$ cat src/rtl/alu_exec_unit.sv
//------------------------------------------------------------------------------
// Module   : alu_exec_unit
// Brief    : Registered ALU execute stage, valid/ready handshakes, iterative MUL.
// Revision : 1.0  initial release
//------------------------------------------------------------------------------
`default_nettype none

module alu_exec_unit #(
  parameter int N = 32
) (
  input  logic         clk,
  input  logic         rst,
  input  logic         in_valid,
  output logic         in_ready,
  input  logic [3:0]   alu_sel,
  input  logic [N-1:0] a,
  input  logic [N-1:0] b,
  output logic         out_valid,
  input  logic         out_ready,
  output logic [N-1:0] result,
  output logic         zero,
  output logic         carry,
  output logic         overflow,
  output logic         illegal
);

  localparam int CW = $clog2(N);

  localparam logic [3:0]    c_sel_and = 4'd0;
  localparam logic [3:0]    c_sel_or  = 4'd1;
  localparam logic [3:0]    c_sel_add = 4'd2;
  localparam logic [3:0]    c_sel_sub = 4'd6;
  localparam logic [3:0]    c_sel_slt = 4'd7;
  localparam logic [3:0]    c_sel_mul = 4'd8;
  localparam logic [CW-1:0] c_mul_last = CW'(N - 1);
  localparam logic [CW-1:0] c_cnt_one  = CW'(1);

  typedef enum logic [1:0] {
    S_IDLE = 2'd0,
    S_MUL  = 2'd1,
    S_DONE = 2'd2
  } state_t;

  state_t        r_state;
  state_t        w_state_next;

  logic [N-1:0]  r_result;
  logic          r_zero;
  logic          r_carry;
  logic          r_overflow;
  logic          r_illegal;

  logic [N-1:0]  r_mcand;
  logic [N-1:0]  r_mplier;
  logic [N-1:0]  r_acc;
  logic [CW-1:0] r_cnt;

  logic          w_is_sub;
  logic [N-1:0]  w_b_eff;
  logic [N:0]    w_sum;
  logic          w_slt;
  logic [N-1:0]  w_res;
  logic          w_carry;
  logic          w_ovf;
  logic          w_ill;
  logic [N-1:0]  w_acc_next;
  logic          w_mul_last;

  // SUB shares the adder as a + ~b + 1 so carry is the no-borrow bit
  assign w_is_sub = (alu_sel == c_sel_sub);
  assign w_b_eff  = w_is_sub ? ~b : b;
  assign w_sum    = {1'b0, a} + {1'b0, w_b_eff} + {{N{1'b0}}, w_is_sub};
  assign w_slt    = ($signed(a) < $signed(b));

  always_comb begin
    w_res   = '0;
    w_carry = 1'b0;
    w_ovf   = 1'b0;
    w_ill   = 1'b0;
    case (alu_sel)
      c_sel_and: w_res = a & b;
      c_sel_or:  w_res = a | b;
      c_sel_add: begin
        w_res   = w_sum[N-1:0];
        w_carry = w_sum[N];
        w_ovf   = (a[N-1] == b[N-1]) && (w_sum[N-1] != a[N-1]);
      end
      c_sel_sub: begin
        w_res   = w_sum[N-1:0];
        w_carry = w_sum[N];
        w_ovf   = (a[N-1] != b[N-1]) && (w_sum[N-1] != a[N-1]);
      end
      c_sel_slt: w_res = {{(N-1){1'b0}}, w_slt};
      c_sel_mul: w_res = '0;
      default:   w_ill = 1'b1;
    endcase
  end

  assign w_acc_next = r_mplier[0] ? (r_acc + r_mcand) : r_acc;
  assign w_mul_last = (r_cnt == c_mul_last);

  always_ff @(posedge clk) begin
    if (rst) begin
      r_state <= S_IDLE;
    end else begin
      r_state <= w_state_next;
    end
  end

  always_comb begin
    w_state_next = r_state;
    case (r_state)
      S_IDLE: begin
        if (in_valid) begin
          w_state_next = (alu_sel == c_sel_mul) ? S_MUL : S_DONE;
        end
      end
      S_MUL: begin
        if (w_mul_last) begin
          w_state_next = S_DONE;
        end
      end
      S_DONE: begin
        if (out_ready) begin
          w_state_next = S_IDLE;
        end
      end
      default: w_state_next = S_IDLE;
    endcase
  end

  always_ff @(posedge clk) begin
    if (rst) begin
      r_result   <= '0;
      r_zero     <= 1'b0;
      r_carry    <= 1'b0;
      r_overflow <= 1'b0;
      r_illegal  <= 1'b0;
      r_mcand    <= '0;
      r_mplier   <= '0;
      r_acc      <= '0;
      r_cnt      <= '0;
    end else begin
      case (r_state)
        S_IDLE: begin
          if (in_valid) begin
            if (alu_sel == c_sel_mul) begin
              r_mcand  <= a;
              r_mplier <= b;
              r_acc    <= '0;
              r_cnt    <= '0;
            end else begin
              r_result   <= w_res;
              r_zero     <= (w_res == '0);
              r_carry    <= w_carry;
              r_overflow <= w_ovf;
              r_illegal  <= w_ill;
            end
          end
        end
        S_MUL: begin
          r_acc    <= w_acc_next;
          r_mcand  <= {r_mcand[N-2:0], 1'b0};
          r_mplier <= {1'b0, r_mplier[N-1:1]};
          r_cnt    <= r_cnt + c_cnt_one;
          // Final iteration writes the product straight into the output register
          if (w_mul_last) begin
            r_result   <= w_acc_next;
            r_zero     <= (w_acc_next == '0);
            r_carry    <= 1'b0;
            r_overflow <= 1'b0;
            r_illegal  <= 1'b0;
          end
        end
        default: ;
      endcase
    end
  end

  assign in_ready  = (r_state == S_IDLE);
  assign out_valid = (r_state == S_DONE);
  assign result    = r_result;
  assign zero      = r_zero;
  assign carry     = r_carry;
  assign overflow  = r_overflow;
  assign illegal   = r_illegal;

endmodule

`default_nettype wire

$ cat config.mk
export PLATFORM = asap7
export DESIGN_NAME = alu_exec_unit
export DESIGN_NICKNAME = d
export VERILOG_FILES = /design/src/rtl/alu_exec_unit.sv
export SDC_FILE = /design/constraint.sdc
export NUM_CORES = 1
export LEC_CHECK = 0
export BUFFER_PORTS_ARGS = -buffer_cell BUFx2_ASAP7_75t_R
export CORE_MARGIN = 0.75
export CORE_UTILIZATION = 40
export CORNER = TC
export DETAILED_ROUTE_END_ITERATION = 10
export PLACE_DENSITY_LB_ADDON = 0.1
export REMOVE_ABC_BUFFERS = 1
export SYNTH_ARGS = -nofsm -noshare
export SYNTH_HDL_FRONTEND = slang
export SYNTH_SLANG_ARGS = --single-unit
$ cat constraint.sdc
# times in ps, capacitances in fF
create_clock -name clk -period 982 [get_ports clk]
set_input_delay 196.4 -clock clk [delete_from_list [all_inputs] [get_ports clk]]
set_output_delay 196.4 -clock clk [all_outputs]
set_load 5 [all_outputs]
==> results of run 1 <==
[worst reg2reg max path, stage delays in order, from the launching register on]
cell      delay, ps
DFFHQNx1         69
NOR2x1           25
FAx1             36
MAJx2            34
OAI21x1          20
XNOR2x2          34
AND2x2           20
XNOR2x2          38
NOR2x1           12
AND5x1           42
AND5x1           43
AND5x1           44
AND5x1           45
AND4x1           33
AND5x1           49
OA31x2           31
[routing by layer]
layer  GRT usage (%)  share of wire [%]  vias to the layer above
M5             2.283                2.3                        0
M6                 0                  0                        0
M3             21.03                 46                      717
M2             28.40                 45                     9063
M1                 -                  -                     5971
M7                 0                  0                        -
M4             2.258                6.1                      117
[sequential cells by signal, indices dropped and copies added, names as in the netlist]
signal and flops:
r_cnt 5, carry 1, r_mplier 32, overflow 1
r_acc 32, result 32, zero 1, r_mcand 32
r_state 2, illegal 1
[Yosys cell counts, drive strengths merged, types with 48 or more instances]
cell type	n
DFFHQN	139
NOR2	58
AND2	107
XOR2	59
BUF	150
OA211	117
MAJ	71
OA21	61
XNOR2	141
OR2	54
AOI211	95
INV	116
AND3	48
NAND2	92
AO21	151
[power groups by stage]
stage          sequential, mW  clock (mW)  combinational, mW
6_report                0.188       0.224              0.178
2_1_floorplan           0.193           0              0.136
4_1_cts                 0.188       0.226              0.178
3_5_place_dp            0.193           0              0.178
5_1_grt                 0.189       0.233              0.186
3_3_place_gp            0.193           0              0.178
[area by class of cell]
| class | count | area share [%] |
|---|---|---|
| inverter | 116 | 2.342 |
| clock inverter | 11 | 0.6490 |
| sequential | 139 | 18.61 |
| tap | 168 | 2.248 |
| multi-input combinational | 1279 | 69.06 |
| clock buffer | 20 | 2.763 |
| timing repair buffer | 123 | 4.329 |
[final timing paths]
kind | slack, ps | endpoint | depth (start not counted) | start
max | 218 | zero$_SDFFE_PP0P_ | 17 | alu_sel[3]
min | 57 | r_mplier[26]$_SDFFE_PP0P_ | 1 | r_mplier[26]$_SDFFE_PP0P_
max reg2reg | 391 | zero$_SDFFE_PP0P_ | 15 | r_mcand[0]$_SDFFE_PP0P_
min reg2reg | 57 | r_mplier[26]$_SDFFE_PP0P_ | 1 | r_mplier[26]$_SDFFE_PP0P_
[cells in the final DEF, fill, tap and decap left out, types with 4 or more instances in the layout]
master,count
AND2x2,107
AND3x1,48
AND4x1,22
AND5x1,20
AO211x2,8
AO21x1,150
AO221x1,13
AO22x1,5
AO32x1,23
AOI211x1,95
AOI21x1,16
AOI22x1,23
BUFx16f,16
BUFx2,109
BUFx3,11
DFFHQNx1,138
INVx1,114
INVx3,5
INVx5,4
MAJx2,71
NAND2x1,92
NOR2x1,58
OA211x2,117
OA21x2,61
OA22x2,6
OAI21x1,15
OAI22x1,6
OR2x2,54
OR3x1,41
OR4x1,10
XNOR2x2,141
XOR2x2,59
[cells by family after synthesis]
kind of cell	count (synthesis)	synth area share, %
AND/OR/NAND/NOR	458	19.97
AO/OA/AOI/OAI	548	32.43
adder cells (fa/ha/maj)	73	4.689
XOR/XNOR	200	15.47
buffers and inverters	266	7.895
flip-flops	139	19.54
[through the flow]
step	cells	power, mW	utilization, %	setup WS [ps]	instance area (um2)
CTS	1856	0.5929	42.26	225.8	217.9
global placement	1825	0.3707	40.82	144.5	210.5
floorplan	1534	0.3286	-	-29.73	196.1
global route	1856	0.6072	42.26	205.4	217.9
finish	1856	0.5901	42.26	218.3	217.9
detailed placement	1825	0.3709	40.82	139.3	210.5
==> metrics.md, run 1 <==
| Metric | Value |
|---|---|
| Multi-input logic area | `150.5 um2` |
| Max_cap viols | `0` |
| Number of fill cells | `~2700` |
| Via density | `8.550` |
| IO Pins | `110` |
| Pleak | `around 190 nW` |
| Placer Congestion | `~0.59` |
| First-pass GRT wire length | `~8.1 mm` |
| DP Wirelength | `3.972 mm` |
| M3 wire len | `~2.5 mm` |
| CP Class | `in2reg` |
| Tightest Pin Transition | `between 200 and 300 ps` |
| Crit path max-delay family | `simple AND/OR/NAND/NOR gates` |
| Worst-path cell chain | `BUFx2 -> INVx1 -> AND4x1 -> BUFx3 -> XNOR2x2 -> FAx1 -> OA21x2 -> OA21x2 -> OA21x2 -> OR3x1 -> AO32x1 -> NOR3x1 -> AND4x1 -> AND5x1 -> AND5x1 -> AND5x1 -> OA31x2` |
| Die area | `589.0 um2` |
| Max Slew Vio Count | `0` |
| Clock tree buffer depth | `2` |
| Crit share post-route | `between 70% and 80%` |
| Detailed Route WL | `~5.4 mm` |
| Post-synth ARST share | `0%` |
| Vias | `15868` |
| Status | `finished, final reports clean` |
| Worst skew pair latency | `84 ps` |
| Die X | `around 24 um` |
| Final min period | `between 700 and 800 ps` |
| Wl on M2 | `~2.5 mm` |
| Die height | `about 24 um` |
| Worst VDD drop | `1.082 mV` |
| CTS tree | `built` |
| RSZ-0062 raised after global routing | `false` |
| Number of DRC markers in iteration 0 | `approximately 420` |
| Unique masters post-synth | `42` |
| Initial DRT Pass Iterations | `4` |
| DRT antenna net count | `0` |
| Clk slew on worst S/H paths | `13 ps` |
| DR WL/cell | `a little under 3 um` |
| Seq pwr share | `roughly a third` |
| Switching power total | `about 0.19 mW` |
| Synth Register Bits | `about 140` |
| Synth top area share | `roughly a fifth` |
| Synth-to-layout area growth | `5.069%` |
| # clock sinks | `139` |
| Largest area contributor in the netlist | `DFFHQNx1` |
| Critical-path top delay cell | `BUFx3` |
| Crit Path Max Fanout | `30` |
| Count of yosys warnings during synthesis | `1` |
| WP data arrival | `between 800 and 900 ps` |
| # Post-CTS Setup Buffers | `0` |
| Hold Worst Slack | `about 57 ps` |
| Pint | `around 0.4 mW` |
| Cell row count | `between 80 and 90` |
| Fin Clk Skew | `8.558 ps` |
| Vias in the first global route | `between 10000 and 15000` |
| CTS root buf | `BUFx8` |
| CP required | `1043 ps` |
| Post-route DRC | `0` |
| CORE AREA | `roughly 520 um2` |
| TritonCTS Buffers | `17` |
| Mean Syn Cell Area | `~0.12 um2` |
| CP Capture Type | `flip-flop` |
| Initial core utilization | `roughly two fifths` |
| Cell area after synthesis | `roughly 210 um2` |
| Endpoints failing setup | `0` |
| Slew headroom | `18.86%` |
| # hold bufs at CTS | `0` |
| GRT Resource Usage Total | `around 11%` |
| H-tree Lvls | `4` |
| CP Launch Type | `input port` |
| Hold Fails Final Rpt | `0` |
| I/O Buffers | `between 100 and 150` |
| # nets final | `~1800` |
| Routed wl M4 | `around 330 um` |
| Critical path buffers and inverters | `3` |
| Largest cells by area after synthesis | `DFFHQNx1 (20%), XNOR2x2 (11%), AOI211x1 (8.0%)` |
| Largest net degree at the start of global routing | `120` |
| Comb power frac | `a little over 30%` |
| Max Freq | `approximately 1300 MHz` |
| Switching share of power | `between 30% and 40%` |
| Setup TNS | `0 ps` |
| Ant. Diodes | `0` |
| Most used flip-flop cell after synthesis | `DFFHQNx1` |
| FF+latch area | `between 40 and 50 um2` |
| Critical path's largest stage delay | `~57 ps` |
| PwrDens | `approximately 2700 nW/um2` |
| Hold Path Class | `reg2reg` |
| GRT overflow | `0` |
| # resized after CTS | `0` |
| Syn Inst Count | `~1700` |
| Sequential fraction of the synthesis area | `around 20%` |
| Clock network fraction of design power | `between 30% and 40%` |
| Share of cells above drive strength 1 | `a little under half` |
No activity file was read; power rests on OpenSTA's default activity.
==> run 2: changes to the inputs <==
- clock period: 982 -> 660 ps (I/O delays scaled with it)
==> metrics.md, run 2 (synthesis results as in run 1) <==
| Metric | Value |
|---|---|
| Die X | `24.27 um (unchanged)` |
| Commonest non-fill, non-tap cell in the layout | `AO21x1` |
| Number of DRC markers in iteration 0 | `428 (+1.7%)` |
| Largest net degree at the start of global routing | `61 (-49%)` |
| Status | `finished, final reports clean` |
| CP Class | `in2reg` |
| Slew headroom | `29.29% (+10 points)` |
| CTS tree | `built` |
| Placer Congestion | `0.6004 (+2.6%)` |
| WP data arrival | `680 ps (-145 ps)` |
| Fin Clk Skew | `11.12 ps (+2.565 ps)` |
| Final Non-Filler Cells | `1997 (+7.6%)` |
| Endpoints failing setup | `0 (unchanged)` |
| Detailed Route WL | `5.557 mm (+2.4%)` |
| Vias in the first global route | `14606 (+2.9%)` |
| Max Freq | `around 1600 MHz` |
| Crit share post-route | `between 90% and 100%` |
| Cell row count | `84 (unchanged)` |
| Hold Path Class | `reg2reg` |
| Hold Fails Final Rpt | `0 (unchanged)` |
| Utilization after layout | `44.76% (+2.5 points)` |
| DR WL/cell | `2.783 um (-4.9%)` |
| CTS root buf | `BUFx8` |
| # nets final | `1891 (+8.1%)` |
| Slack of the critical path | `41.07 ps (-177.2 ps)` |
| CP Launch Type | `input port` |
| Synth-to-layout area growth | `11.28%` |
| Number of fill cells | `2666 (+0.53%)` |
| Placed Cells | `1966 (+7.7%)` |
| Most frequent cells in the layout | `AO21x1 (150), BUFx3 (143), XNOR2x2 (141)` |
| Switching share of power | `30.21% (-1.8 points)` |
| TritonCTS Buffers | `17 (unchanged)` |
| CP required | `721 ps (-322 ps)` |
| Setup TNS | `0 ps (unchanged)` |
| Pleak | `214.4 nW (+10%)` |
| Worst-path cell chain | `BUFx2 -> INVx2 -> AND4x1 -> BUFx6f -> XNOR2x2 -> AO32x1 -> OA211x2 -> OR4x1 -> AO221x1 -> OA211x2 -> AO21x1 -> AOI221x1 -> AND4x1 -> AND5x1 -> AND5x1 -> OA31x2` |
| # Post-CTS Setup Buffers | `0 (unchanged)` |
| Setup WS pre-CTS | `-35.50 ps (-174.8 ps)` |
| Critical path's largest stage delay | `45 ps (-12 ps)` |
| CORE AREA | `515.6 um2 (unchanged)` |
| Max_cap viols | `0 (unchanged)` |
| Comb power frac | `32.2% (+2.0 points)` |
| Clock network fraction of design power | `37.6% (-0.3 points)` |
| DP Wirelength | `4.300 mm (+8.2%)` |
| # clock sinks | `139 (unchanged)` |
| DRT antenna net count | `0 (unchanged)` |
| IO Pins | `110 (unchanged)` |
| Switching power total | `0.2803 mW (+49%)` |
| # resized after CTS | `0 (unchanged)` |
| H-tree Lvls | `4 (unchanged)` |
| Critical-path top delay cell | `AND4x1` |
| PwrDens | `4020 nW/um2 (+48%)` |
| GRT overflow | `0 (unchanged)` |
| Post-route DRC | `0 (unchanged)` |
| Vias | `16460 (+3.7%)` |
| Ant. Diodes | `0 (unchanged)` |
| Die height | `24.27 um (unchanged)` |
| I/O Buffers | `109 (unchanged)` |
| Clk slew on worst S/H paths | `13 ps (about the same)` |
| Pint | `0.6472 mW (+61%)` |
| RSZ-0062 raised after global routing | `false` |
| Worst skew pair latency | `85 ps (about the same)` |
| Crit Path Max Fanout | `23 (-23%)` |
| First-pass GRT wire length | `8.223 mm (+1.6%)` |
| Die area | `589.0 um2 (unchanged)` |
| Tightest Pin Transition | `226.3 ps (-33.36 ps)` |
| Worst VDD drop | `1.439 mV (+33%)` |
| Final min period | `slightly above 600 ps` |
| GRT Resource Usage Total | `11.27% (+0.17 points)` |
| Seq pwr share | `30.2% (-1.7 points)` |
| CP Capture Type | `flip-flop` |
| Clock tree buffer depth | `2 (unchanged)` |
| Initial DRT Pass Iterations | `4 (unchanged)` |
| Share of cells above drive strength 1 | `50.90% (+4.1 points)` |
| Via density | `8.242 (-3.6%)` |
| Initial core utilization | `40.22% (unchanged)` |
| # hold bufs at CTS | `0 (unchanged)` |
| Max Slew Vio Count | `0 (unchanged)` |
[run 2: final cells by class]
class                      instances  area (um2)  area share, %
tap                              168       4.899          2.123
timing repair buffer             264       22.23          9.635
sequential                       139       40.55          17.57
clock buffer                      25       6.969          3.020
inverter                         116       5.103          2.211
clock inverter                     6      0.5395         0.2338
multi-input combinational       1279       150.5          65.21
[run 2: layer usage]
metal	GRT usage, %	routed length, um	vias to the layer above
M6	0	3	0
M1	-	-	6253
M3	21.10	2563	783
M4	1.881	355	105
M5	2.000	103	2
M7	0	0	-
M2	29.80	2531	9317
[run 2: final timing paths]
path                           start               endpoint  slack (ps)  cells past startpoint
min            r_cnt[4]$_SDFFE_PP0P_  r_cnt[4]$_SDFFE_PP0P_          57                      1
min reg2reg    r_cnt[4]$_SDFFE_PP0P_  r_cnt[4]$_SDFFE_PP0P_          57                      1
max                       alu_sel[0]      zero$_SDFFE_PP0P_          41                     16
max reg2reg  r_mcand[0]$_SDFFE_PP0P_      zero$_SDFFE_PP0P_          61                     15
[run 2: power by group through the flow]
| stage | Sequential (mW) | Combinational (mW) | Clock [mW] |
|---|---|---|---|
| finish | 0.280 | 0.299 | 0.349 |
| global route | 0.281 | 0.311 | 0.360 |
| CTS | 0.280 | 0.299 | 0.352 |
| detailed placement | 0.287 | 0.298 | 0 |
| global placement | 0.287 | 0.298 | 0 |
| floorplan | 0.287 | 0.202 | 0 |
[run 2: per-stage QoR]
stage	power [mW]	instance area [um2]	hold WS (ps)
6_report	0.9277	230.8	57.18
5_1_grt	0.9520	230.8	58.10
4_1_cts	0.9310	230.8	57.93
3_5_place_dp	0.5852	223.3	57.30
3_3_place_gp	0.5847	223.3	57.20
2_1_floorplan	0.4889	196.1	54.80
[run 2: worst max-delay path, delay by kind of cell]
kind / cells / cell delay [ps]
AO/OA/AOI/OAI: 7 / 226
AND/OR/NAND/NOR: 5 / 201
buffers and inverters: 3 / 70
XOR/XNOR: 1 / 41
